<file path="src/rtl/if_pkg.sv">
// Shared constants and types for the instruction-fetch front end.
package if_pkg;

    localparam logic [31:0] NOP_INST = 32'h0000_0013;

    typedef enum logic [0:0] {
        S_RUN   = 1'b0,
        S_DRAIN = 1'b1
    } fetch_state_e;

    typedef struct packed {
        logic [31:0] pc;
        logic [31:0] inst;
    } fetch_entry_t;

    // Fetch addresses are always word aligned; low bits of a target are dropped.
    function automatic logic [31:0] word_align(input logic [31:0] addr);
        return addr & 32'hFFFF_FFFC;
    endfunction

endpackage

</file>
<file path="src/rtl/prefetch_fifo.sv">
// Synchronous prefetch queue holding {pc, inst} pairs; flush empties it in one cycle.
module prefetch_fifo #(
    parameter int unsigned DEPTH = 4
) (
    input  logic                     clk,
    input  logic                     rst,
    input  logic                     push,
    input  logic [63:0]              push_data,
    input  logic                     pop,
    input  logic                     flush,
    output logic [63:0]              head_data,
    output logic                     full,
    output logic                     empty,
    output logic [$clog2(DEPTH):0]   count
);

    localparam int unsigned PW = $clog2(DEPTH);
    localparam int unsigned CW = PW + 1;

    logic [63:0]   mem_r [DEPTH];
    logic [PW-1:0] wr_ptr_r;
    logic [PW-1:0] rd_ptr_r;
    logic [CW-1:0] count_r;
    logic          push_ok_s;
    logic          pop_ok_s;

    assign full      = (count_r == CW'(DEPTH));
    assign empty     = (count_r == {CW{1'b0}});
    assign push_ok_s = push && !full;
    assign pop_ok_s  = pop && !empty;
    assign head_data = mem_r[rd_ptr_r];
    assign count     = count_r;

    // Pointer and occupancy tracking; pointers wrap naturally since DEPTH is a power of two.
    always_ff @(posedge clk) begin
        if (!rst || flush) begin
            wr_ptr_r <= {PW{1'b0}};
            rd_ptr_r <= {PW{1'b0}};
            count_r  <= {CW{1'b0}};
        end else begin
            if (push_ok_s) begin
                wr_ptr_r <= wr_ptr_r + PW'(1);
            end
            if (pop_ok_s) begin
                rd_ptr_r <= rd_ptr_r + PW'(1);
            end
            case ({push_ok_s, pop_ok_s})
                2'b10:   count_r <= count_r + CW'(1);
                2'b01:   count_r <= count_r - CW'(1);
                default: count_r <= count_r;
            endcase
        end
    end

    // Entry storage write.
    always_ff @(posedge clk) begin
        if (push_ok_s && !flush) begin
            mem_r[wr_ptr_r] <= push_data;
        end
    end

endmodule

</file>
<file path="src/rtl/if_prefetch_unit.sv">
// Fetch front end: owns the fetch PC, issues granted word reads and feeds decode from a prefetch queue.
module if_prefetch_unit #(
    parameter int unsigned DEPTH    = 4,
    parameter logic [31:0] RESET_PC = 32'h0000_0000,
    parameter logic [31:0] NOP_INST = if_pkg::NOP_INST
) (
    input  logic        clk,
    input  logic        rst,
    output logic        imem_req,
    output logic [31:0] imem_addr,
    input  logic        imem_gnt,
    input  logic        imem_rvalid,
    input  logic [31:0] imem_rdata,
    input  logic        redirect_valid,
    input  logic [31:0] redirect_pc,
    input  logic        id_ready,
    output logic        if_valid,
    output logic [31:0] if_inst,
    output logic [31:0] if_pc,
    output logic [31:0] if_pc_inc
);

    import if_pkg::*;

    localparam int unsigned CW = $clog2(DEPTH) + 1;

    fetch_state_e  state_r;
    fetch_state_e  state_nxt_s;
    logic [31:0]   fetch_pc_r;
    logic [31:0]   rsp_pc_r;
    logic [31:0]   last_pc_r;
    logic          inflight_r;
    logic          req_s;
    logic          accept_s;
    logic          rsp_s;
    logic          pop_s;
    logic          full_s;
    logic          empty_s;
    logic [CW-1:0] count_s;
    logic [CW:0]   occupancy_s;
    logic [63:0]   head_s;
    fetch_entry_t  head_e;
    fetch_entry_t  push_e;

    // Outstanding response is reserved a slot so a full queue never has to drop data.
    assign occupancy_s = {1'b0, count_s} + {{CW{1'b0}}, inflight_r};
    assign req_s       = rst && (state_r == S_RUN) && !redirect_valid && !full_s
                         && (occupancy_s < (CW+1)'(DEPTH));
    assign accept_s    = req_s && imem_gnt;
    assign rsp_s       = imem_rvalid && inflight_r && !redirect_valid;
    assign pop_s       = !empty_s && id_ready && !redirect_valid;
    assign push_e      = '{pc: rsp_pc_r, inst: imem_rdata};
    assign head_e      = fetch_entry_t'(head_s);

    prefetch_fifo #(.DEPTH(DEPTH)) u_fifo (
        .clk       (clk),
        .rst       (rst),
        .push      (rsp_s),
        .push_data (push_e),
        .pop       (pop_s),
        .flush     (redirect_valid),
        .head_data (head_s),
        .full      (full_s),
        .empty     (empty_s),
        .count     (count_s)
    );

    // FSM state register.
    always_ff @(posedge clk) begin
        if (!rst) begin
            state_r <= S_RUN;
        end else begin
            state_r <= state_nxt_s;
        end
    end

    // FSM next state: a redirect with a response in flight spends one cycle draining it.
    always_comb begin
        state_nxt_s = state_r;
        case (state_r)
            S_RUN:   state_nxt_s = (redirect_valid && (accept_s || inflight_r)) ? S_DRAIN : S_RUN;
            S_DRAIN: state_nxt_s = (redirect_valid && inflight_r) ? S_DRAIN : S_RUN;
            default: state_nxt_s = S_RUN;
        endcase
    end

    // FSM outputs and decode-facing view of the queue head.
    always_comb begin
        imem_req  = req_s;
        imem_addr = fetch_pc_r;
        if_valid  = !empty_s;
        if (empty_s) begin
            if_inst = NOP_INST;
            if_pc   = last_pc_r;
        end else begin
            if_inst = head_e.inst;
            if_pc   = head_e.pc;
        end
        if_pc_inc = if_pc + 32'd4;
    end

    // Fetch PC, in-flight tracking and last presented PC.
    always_ff @(posedge clk) begin
        if (!rst) begin
            fetch_pc_r <= RESET_PC;
            rsp_pc_r   <= 32'h0000_0000;
            last_pc_r  <= 32'h0000_0000;
            inflight_r <= 1'b0;
        end else begin
            inflight_r <= accept_s;
            if (accept_s) begin
                rsp_pc_r <= fetch_pc_r;
            end
            if (!empty_s) begin
                last_pc_r <= head_e.pc;
            end
            if (redirect_valid) begin
                fetch_pc_r <= word_align(redirect_pc);
            end else if (accept_s) begin
                fetch_pc_r <= fetch_pc_r + 32'd4;
            end
        end
    end

endmodule
</file>
<file path="config.mk">
export PLATFORM = ihp-sg13g2
export DESIGN_NAME = if_prefetch_unit
export DESIGN_NICKNAME = d
export VERILOG_FILES = /design/src/rtl/if_pkg.sv /design/src/rtl/prefetch_fifo.sv /design/src/rtl/if_prefetch_unit.sv
export SDC_FILE = /design/constraint.sdc
export NUM_CORES = 1
export LEC_CHECK = 0
export ABC_AREA = 1
export BUFFER_PORTS_ARGS = -buffer_cell sg13g2_buf_2
export CORE_ASPECT_RATIO = 0.75
export CORE_MARGIN = 35
export CORE_UTILIZATION = 53
export CTS_BUF_LIST = sg13g2_buf_8
export DETAILED_ROUTE_END_ITERATION = 8
export PLACE_DENSITY_LB_ADDON = 0.3
export SYNTH_ARGS = -nofsm -noshare
export SYNTH_HDL_FRONTEND = slang
export SYNTH_HIERARCHICAL = 1
export SYNTH_SLANG_ARGS = --single-unit
</file>
<file path="constraint.sdc">
create_clock -name clk -period 4.1 [get_ports clk]
set_input_delay 0.615 -clock clk [delete_from_list [all_inputs] [get_ports clk]]
set_output_delay 0.615 -clock clk [all_outputs]
set_load 0.05 [all_outputs]
</file>
==> impl_metrics.tcl, run 1 <==
set metrics [dict create \
    endpoint "if_pc_inc[30]" \
    cp.required_ns 3.48 \
    setup-violations-final 0 \
    cts_made_buffers 54 \
    vias 14700 \
    drt-initial-drc-count 722 \
    final_common_cell "nand2_1" \
    first_global_vias 15200 \
    worst_slew_pin_slew_ns 0.568 \
    fin_nets 2723 \
    fillers 3084 \
    power_mw 7.23 \
    p_per_area_nw_per_um2 194 \
    grt_pass1_wl_um 101000 \
    critPathMaxFanout 8 \
    die_x_um 354 \
    route.layer.metal2.wl_um 33700 \
    fin_skew_ns 0.0122 \
    taps 0 \
    fin_crit_ns 3.78 \
    dieArea_sq_um 99900 \
    p_comb_share_pct 5.7 \
    routed_wl_um 65900 \
    fmax_ghz 0.265 \
    synth_seq_cells 359 \
    clockBufferDepth 3 \
    drt_first_pass_iters 4 \
    drive_above_1_share_pct 10.7 \
    r2r-start "imem_addr[2]$_SDFFE_PN0P_" \
    antenna_found_initial 0 \
    grt.total_usage_pct 8.30 \
    final_cell_mix "nand2_1, dfrbpq_1, tiehi" \
    wl_metal4_um 1660 \
    ios 200 \
    worst_setup_path_end_kind "output pin" \
    vias_per_cell 5.55 \
    cts.sinks 359 \
    slowest_stage "dfrbpq_1" \
    synth.distinct_cells 31 \
    ys_seq_area_share_pct 55.0 \
    synthesis.area_sq_um 32000 \
    peakVddDrop_v 0.00412 \
    yosysWarnings 4 \
    maxSlewHeadroom_pct 77.4 \
    grt_max_degree 9 \
    start_util_pct 54.3 \
    cts_tree "done" \
    timing.rr.end "imem_addr[30]$_SDFFE_PN0P_" \
    cts_root_buf "buf_8" \
    cpPeakStageDelay_ns 0.18 \
    cpMostUsedCell "nor2_2" \
    clock_latency_ns 0.31 \
    clkPwrFrac_pct 26.0 \
    path_clk_slew_ns 0.03 \
    report.final.slew_viol_count 0 \
    core_area_sq_um 58900 \
    sw_frac_of_total_pct 16.3 \
    hold_ws_ns 0.286 \
    place_hpwl_um 52700 \
    internal_power_mw 6.06 \
    r2r_cells 14 \
    htree_levels 3 \
    pwr-share-seq_pct 68.3 \
    reg2reg_slack_ns 0.96 \
    crit_chain "inv_1 > buf_2 > nand2_1 > a22oi_1 > inv_1 > o21ai_1 > nand3_1 > nor2_2 > nand3_1 > nor2_2 > nand2_2 > buf_8 > nor2_2 > nand2_1 > nor2_2 > nand4_1 > nand3b_1 > buf_4 > nor3_2 > nand3_1 > nor3_2 > nand2_1 > xnor2_1 > buf_8" \
    crit_arrival_ns 3.16 \
    row_count 55 \
    power_switching_mw 1.18 \
    drtAntennaViolNets 0 \
    critPathLaunchType "register" \
    n_antenna_cell 0 \
    syn_area_per_cell_sq_um 16.2 \
    port_buffers 195 \
    finish.utilization_pct 63.3 \
    p_leak_nw 1510 \
    area_growth_pct 16.6 \
    wl_metal3_um 30500 \
    die_height_um 283 \
    hold_violations 0 \
    wl_per_cell_um 24.8 \
    synthCells 1971 \
    place.gp.congestion 0.551 \
    status "completed" \
    maxCapViolations 0 \
    drcViolationCount 0 \
    drv_fanout 0 \
    period_share_pct 92.1 \
    criticalPathCategory "register to output pin" \
    grt-ovfl-total 0 \
    hold_path_class "register to register" \
]
worst min-delay path by stage:
stage                                              from                            end  slack [ns]  cells after the start
after detailed placement  u_fifo/mem_r[2][19]$_DFFE_PP_  u_fifo/mem_r[2][19]$_DFFE_PP_        0.28                      2
after CTS                 u_fifo/mem_r[2][58]$_DFFE_PP_  u_fifo/mem_r[2][58]$_DFFE_PP_        0.29                      2
after global placement        rsp_pc_r[24]$_SDFFE_PN0P_      rsp_pc_r[24]$_SDFFE_PN0P_        0.28                      2
after floorplan               rsp_pc_r[24]$_SDFFE_PN0P_      rsp_pc_r[24]$_SDFFE_PN0P_        0.27                      2
final                     u_fifo/mem_r[2][19]$_DFFE_PP_  u_fifo/mem_r[2][19]$_DFFE_PP_        0.29                      2
after global routing      u_fifo/mem_r[2][23]$_DFFE_PP_  u_fifo/mem_r[2][23]$_DFFE_PP_        0.30                      2
repair_timing:
action,in CTS,in global routing
pin swaps,3,10
gates resized for setup,6,15
hold buffers,0,0
setup endpoints to repair,5,11
setup buffers,11,5
kinds of logic after synthesis:
family | synth area share (%)
compound gates | 17.1
xor+xnor | 1.50
buf+inv | 9.12
flops | 55.0
other cells | 0.0681
simple gates | 17.2
power by group through the flow:
| stage | registers (mW) | logic (mW) | clock network [mW] |
|---|---|---|---|
| 2_1_floorplan | 5.00 | 0.262 | 0 |
| 3_5_place_dp | 4.99 | 0.402 | 0 |
| 3_3_place_gp | 4.98 | 0.393 | 0 |
| 6_report | 4.94 | 0.409 | 1.88 |
| 4_1_cts | 4.94 | 0.404 | 1.90 |
| 5_1_grt | 4.95 | 0.454 | 2.03 |
worst max-delay path: cells and delay by family, from the launching register on:
kind	cells	cell delay (ns)
flip-flops	1	0.18
XOR/XNOR	1	0.13
AND/OR/NAND/NOR	15	1.73
buffers and inverters	6	0.55
AO/OA/AOI/OAI	2	0.27
flip-flops by register name (all words and copies together), names as in the netlist, named ones only:
| signal | cells |
|---|---|
| u_fifo/wr_ptr_r | 2 |
| last_pc_r | 32 |
| u_fifo/rd_ptr_r | 2 |
| rsp_pc_r | 30 |
| state_r | 1 |
| u_fifo/mem_r | 256 |
| inflight_r | 1 |
| u_fifo/count | 3 |
| imem_addr | 30 |
routing by layer:
layer	global-route usage, %	vias to the layer above	part of all wire, %
Metal5	0	-	0
Metal4	0.163	0	2.5
Metal3	14.2	262	46
Metal2	19.4	6674	51
Metal1	-	7795	-
through the flow:
| stage | cells | TNS, ns | setup slack, ns | instance area (sq um) |
|---|---|---|---|---|
| finish | 2655 | 0 | 0.323 | 37300 |
| global route | 2655 | -0.0301 | -0.0274 | 37300 |
| floorplan | 2331 | 0 | 0.315 | 34600 |
| global placement | 2581 | 0 | 0.163 | 35700 |
| CTS | 2650 | 0 | 0.00989 | 37200 |
| detailed placement | 2581 | -0.00520 | -0.00520 | 35700 |
cell usage after synthesis (all sizes together):
cell type	instances	area, sq um
dfrbpq	359	17600
nor3	20	218
nor2	94	686
nor2b	33	299
nand3	34	308
a21oi	194	1770
a22oi	87	944
tiehi	2	14.5
inv	150	816
o21ai	298	2700
nand3b	5	63.5
and3	4	50.8
xnor2	32	464
nand2b	68	622
tielo	1	7.26
buf	145	2100
nand4	11	120
xor2	1	14.5
a221oi	2	29.0
nand2	427	3100
nor4	1	10.9
a21o	1	12.7
and2	2	18.1
layout make-up:
| class | count | area, sq um | share of cell area, % |
|---|---|---|---|
| flip-flops and latches | 359 | 17600 | 47.2 |
| multi-input cells | 1314 | 11500 | 30.8 |
| repair buffers | 411 | 3400 | 9.13 |
| tie cells | 363 | 2630 | 7.07 |
| clock buffers | 57 | 1340 | 3.61 |
| inverters | 150 | 818 | 2.19 |
| clock inverters | 1 | 5.44 | 0.0146 |
(Power assumes the default switching activity.)
==> run 2, diff against run 1 <==
--- a/config.mk
+++ b/config.mk
@@ -5,7 +5,7 @@
 export SDC_FILE = /design/constraint.sdc
 export NUM_CORES = 1
 export LEC_CHECK = 0
-export ABC_AREA = 1
+export ABC_AREA = 0
 export BUFFER_PORTS_ARGS = -buffer_cell sg13g2_buf_2
 export CORE_ASPECT_RATIO = 0.75
 export CORE_MARGIN = 35
==> run 2 against run 1 <==
Effect of this change:
- first-iteration DRC count fell by 41%
- critical path depth fell by 14
- combinational power decreased by 25%
- clock skew grew 0.0040 ns
- non-clock buffer count decreased by 95
- critical path type unchanged
- via count decreased by 23%
- wire length fell by 8.4%
- global-route usage shrank 0.56 points
- sequential share of layout area up 0.77 points
- worst hold slack better by 0.015 ns
- highest routed layer unchanged
- total power decreased by 2.1%
==> impl_metrics.tcl, run 2 <==
set metrics [dict create \
    drv_fanout 0 \
    hold_path_class "register to register" \
    grt_max_degree 9 \
    n_antenna_cell 0 \
    die_x_um 352 \
    sw_frac_of_total_pct 14.9 \
    yosysTopAreaCell "dfrbpq_1" \
    wl_per_cell_um 30.9 \
    p_per_area_nw_per_um2 193 \
    yosysMostFrequentCell "dfrbpq_1" \
    setup-violations-final 0 \
    drive_above_1_share_pct 14.1 \
    synth_seq_cells 359 \
    report.final.slew_viol_count 0 \
    drt_first_pass_iters 4 \
    maxSlewHeadroom_pct 74.0 \
    ys_seq_area_share_pct 55.6 \
    maxCapViolations 0 \
    cp.required_ns 3.48 \
    syn_area_per_cell_sq_um 24.1 \
    grt.total_usage_pct 7.74 \
    taps 0 \
    ys.flop_type "dfrbpq_1" \
    fmax_ghz 0.301 \
    vias_per_cell 5.79 \
    hold_ws_ns 0.301 \
    dieArea_sq_um 99200 \
    clock_latency_ns 0.31 \
    fillers 2822 \
    fin_crit_ns 3.32 \
    cts_made_buffers 54 \
    fin_area_sq_um 36700 \
    drtAntennaViolNets 0 \
    drt-initial-drc-count 428 \
    final_cells 1956 \
    start_util_pct 54.0 \
    crit_arrival_ns 2.71 \
    die_height_um 282 \
    routed_wl_um 60400 \
    dp_slack_ns 1.01 \
    yosys-top-cells-count "dfrbpq_1, mux2_1, nand2_1" \
    synthCells 1315 \
    ctsResizeCount 0 \
    grt_pass1_wl_um 90200 \
    cts.sinks 359 \
    synthTopCellsByArea "dfrbpq_1, mux2_1, mux4_1" \
    cts_tree "done" \
    p_leak_nw 1570 \
    worst_slew_pin_slew_ns 0.651 \
    cts_hold_buf 0 \
    period_share_pct 81.0 \
    first_global_vias 12200 \
    peakVddDrop_v 0.00953 \
    reg2reg_slack_ns 1.85 \
    cts_setup_buffers 0 \
    yosysWarnings 4 \
    power_switching_mw 1.06 \
    core_area_sq_um 58600 \
    rsz0062_at_grt "no" \
    hold_violations 0 \
    power_mw 7.09 \
    p_comb_share_pct 4.3 \
    antenna_found_initial 0 \
    pwr-share-seq_pct 69.2 \
    clkPwrFrac_pct 26.5 \
    status "completed" \
    finish.utilization_pct 62.6 \
    fin_skew_ns 0.0162 \
    worst_slack_ns 0.778 \
    drcViolationCount 0 \
    row_count 55 \
    place_hpwl_um 48000 \
    place_inst 1898 \
    ios 200 \
    place.gp.congestion 0.534 \
    synth_top_area_share_pct 55.6 \
    cts_root_buf "buf_8" \
    regMostFlops "u_fifo/mem_r" \
    largest_reg_flops 256 \
    criticalPathCategory "register to output pin" \
    path_clk_slew_ns 0.04 \
    final_cell_mix "dfrbpq_1, tiehi, mux2_1" \
    multi_input_area_sq_um 12300 \
    clockBufferDepth 3 \
    critPathMaxFanout 8 \
    htree_levels 3 \
    synthesis.area_sq_um 31600 \
    area_growth_pct 15.9 \
    port_buffers 195 \
    worst_setup_path_end_kind "output pin" \
    reg.largest.list "u_fifo/mem_r (256), last_pc_r (32)" \
    grt-ovfl-total 0 \
    critPathLaunchType "register" \
    vias 11300 \
    internal_power_mw 6.03 \
    tns_ns 0 \
    ff_latch_area_sq_um 17600 \
    synth.distinct_cells 40 \
    fin_nets 2024 \
    place_area_sq_um 35300 \
]
## run 2: layout make-up
cell class                 instances  area share, %
clock buffer                      57           3.67
clock inverter                     1         0.0148
inverter                          20          0.321
multi-input combinational        834           33.5
sequential                       359           47.9
tie                              369           7.30
timing repair buffer             316           7.24
## run 2: power groups by stage
stage	Combinational [mW]	Sequential (mW)	Clock, mW
final	0.305	4.90	1.88
after CTS	0.300	4.90	1.90
after floorplan	0.200	4.96	0
after detailed placement	0.298	4.95	0
after global placement	0.294	4.94	0
after global routing	0.332	4.90	2.02
## run 2: worst paths after layout
kind | end | cells past startpoint | start
setup / recovery | if_pc_inc[27] | 10 | u_fifo/count[0]$_SDFFE_PP0P_
hold reg to reg | state_r$_SDFF_PN0_ | 1 | inflight_r$_SDFF_PN0_
hold / removal | state_r$_SDFF_PN0_ | 1 | inflight_r$_SDFF_PN0_
setup reg to reg | u_fifo/count[2]$_SDFFE_PP0P_ | 8 | u_fifo/count[0]$_SDFFE_PP0P_
## run 2: routing by layer
| layer | share of wire, % | global-route usage, % | up-vias | wire length [um] |
|---|---|---|---|---|
| Metal1 | - | - | 5966 | - |
| Metal2 | 56 | 19.2 | 5212 | 33500 |
| Metal3 | 43 | 12.4 | 155 | 26200 |
| Metal4 | 1.1 | 0 | 0 | 639 |
| Metal5 | 0 | 0 | - | 0 |
## run 2: kinds of logic after synthesis
| family | count (synthesis) | synth area share [%] |
|---|---|---|
| AO/OA/AOI/OAI | 131 | 4.00 |
| XOR/XNOR | 42 | 1.93 |
| buffers and inverters | 119 | 5.50 |
| flip-flops | 359 | 55.6 |
| multiplexers | 350 | 24.2 |
| other | 3 | 0.0688 |
| AND/OR/NAND/NOR | 311 | 8.77 |
## run 2: critical path, stage by stage, from the launching register on
cell	delay [ns]
dfrbpq_1	0.25
nor3_1	0.53
buf_2	0.26
buf_2	0.15
nand3_1	0.09
o21ai_1	0.06
and3_1	0.23
and4_1	0.36
nand3_1	0.17
xnor2_1	0.12
buf_2	0.16
==> run 3, diff against run 2 <==
==> constraint.sdc (replaced) <==
create_clock -name clk -period 3.33 [get_ports clk]
set_input_delay 0.4995 -clock clk [delete_from_list [all_inputs] [get_ports clk]]
set_output_delay 0.4995 -clock clk [all_outputs]
set_load 0.05 [all_outputs]
==> run 3 against run 2 <==
Effect of this change:
- first-iteration DRC count grew 32%
- clock-buffer cell count is the same
- non-clock buffer count grew 1
- sequential cell count is the same
- design area grew 0.11%
- wire length grew 0.12%
- sequential power grew 23%
==> impl_metrics.tcl, run 3 (synthesis results as in run 2) <==
set metrics [dict create \
    taps 0 \
    antenna_found_initial 0 \
    maxCapViolations 0 \
    grt_max_degree 9 \
    cpPeakStageDelay_ns 0.40 \
    maxSlewHeadroom_pct 76.7 \
    cts_made_buffers 54 \
    cts.sinks 359 \
    p_comb_share_pct 4.3 \
    fin_crit_ns 3.05 \
    area_growth_pct 16.1 \
    die_x_um 352 \
    drt_first_pass_iters 4 \
    clock_latency_ns 0.30 \
    largest_reg_flops 256 \
    power_mw 8.73 \
    place.gp.congestion 0.532 \
    row_count 55 \
    worst_slew_pin_slew_ns 0.583 \
    setup-violations-final 0 \
    fillers 2804 \
    critPathLaunchType "register" \
    core_area_sq_um 58600 \
    peakVddDrop_v 0.00518 \
    final_cell_mix "dfrbpq_1, tiehi, mux2_1" \
    place_inst 1899 \
    final_cells 1957 \
    critPathMaxFanout 8 \
    cp.required_ns 2.83 \
    place_area_sq_um 35400 \
    clkPwrFrac_pct 26.6 \
    route.layer.metal2.wl_um 32900 \
    fin_nets 2025 \
    status "completed" \
    drtAntennaViolNets 0 \
    fmax_ghz 0.328 \
    fin_area_sq_um 36700 \
    path_clk_slew_ns 0.03 \
    ios 200 \
    drt-initial-drc-count 566 \
    wl_metal4_um 954 \
    wl_per_cell_um 30.9 \
    cpMostUsedCell "buf_1" \
    port_buffers 195 \
    period_share_pct 91.5 \
    grt_pass1_wl_um 90700 \
    criticalPathCategory "register to output pin" \
    first_global_vias 12100 \
    ctsResizeCount 0 \
    htree_levels 3 \
    p_per_area_nw_per_um2 238 \
    clockBufferDepth 3 \
    timing.rr.end "last_pc_r[1]$_SDFF_PN0_" \
    slowest_stage "dfrbpq_1" \
    crit_chain "buf_4 > buf_1 > buf_1 > buf_1 > mux4_1 > mux2_1 > buf_2" \
    p_leak_nw 1580 \
    reg.largest.list "u_fifo/mem_r (256), last_pc_r (32)" \
    finish.utilization_pct 62.7 \
    fin_skew_ns 0.0111 \
    place_hpwl_um 48100 \
    pwr-share-seq_pct 69.1 \
    cts_root_buf "buf_8" \
    vias 11300 \
    crit_arrival_ns 2.55 \
    reg2reg_slack_ns 1.04 \
    power_switching_mw 1.30 \
    grt-ovfl-total 0 \
    regMostFlops "u_fifo/mem_r" \
    sw_frac_of_total_pct 14.9 \
    n_antenna_cell 0 \
    wl_metal3_um 26600 \
    die_height_um 282 \
    hold_violations 0 \
    whs_path_depth 1 \
    cts_setup_buffers 0 \
    drv_fanout 0 \
    drive_above_1_share_pct 14.6 \
    r2r_cells 7 \
    holdCritStartpoint "inflight_r$_SDFF_PN0_" \
    routed_wl_um 60400 \
    vias_per_cell 5.75 \
    dieArea_sq_um 99200 \
    cts_tree "done" \
    report.final.slew_viol_count 0 \
    cts_hold_buf 0 \
    rsz0062_at_grt "no" \
    hold_path_class "register to register" \
    start_util_pct 54.0 \
    worst_setup_path_end_kind "output pin" \
    drcViolationCount 0 \
    internal_power_mw 7.42 \
    tns_ns 0 \
    hold_end "state_r$_SDFF_PN0_" \
    grt.total_usage_pct 7.78 \
]
run 3: cell count changes in the layout (fill, tap and decap cells not counted), sizes merged:
cell,previous run,this run
buf,373,374
run 3: layout make-up:
| class | count | area [sq um] | area share (%) |
|---|---|---|---|
| Sequential cell | 359 | 17600 | 47.9 |
| Multi-Input combinational cell | 834 | 12300 | 33.5 |
| Timing Repair Buffer | 317 | 2700 | 7.34 |
| Tie cell | 369 | 2680 | 7.29 |
| Clock buffer | 57 | 1340 | 3.66 |
| Inverter | 20 | 118 | 0.321 |
| Clock inverter | 1 | 5.44 | 0.0148 |
run 3: through the flow:
stage               hold slack [ns]  setup WS [ns]
finish                        0.303          0.284
global route                  0.321         0.0202
CTS                           0.304          0.186
detailed placement            0.294          0.548
global placement              0.297          0.551
floorplan                     0.274          0.645
run 3: metal layers:
layer   GRT usage, %  share of wire (%)  vias to the layer above
Metal1             -                  -                     5964
Metal2          19.1                 54                     5151
Metal3          12.5                 44                      145
Metal4        0.0712                1.6                        0
Metal5             0                  0                        -
run 3: how the worst max path moves through the flow:
| stage | startpoint | endpoint | depth (start not counted) |
|---|---|---|---|
| 4_1_cts | u_fifo/count[0]$_SDFFE_PP0P_ | if_pc_inc[31] | 11 |
| 5_1_grt | u_fifo/count[0]$_SDFFE_PP0P_ | if_pc_inc[20] | 12 |
| 3_3_place_gp | u_fifo/count[0]$_SDFFE_PP0P_ | if_pc_inc[27] | 11 |
| 6_report | register | if_pc[1] | 7 |
| 3_5_place_dp | u_fifo/count[0]$_SDFFE_PP0P_ | if_pc_inc[31] | 11 |
| 2_1_floorplan | u_fifo/count[1]$_SDFFE_PP0P_ | if_pc_inc[23] | 7 |
run 3: worst max-delay path: cells and delay by family (launching register included):
kind | cells | cell delay (ns)
buffers and inverters | 5 | 1.35
DFF | 1 | 0.40
muxes | 2 | 0.49
run 3: power groups by stage:
stage	clock [mW]	combinational (mW)	sequential (mW)
after floorplan	0	0.247	6.10
after global placement	0	0.363	6.09
after detailed placement	0	0.368	6.09
after CTS	2.34	0.370	6.03
after global routing	2.50	0.410	6.04
final	2.32	0.378	6.03
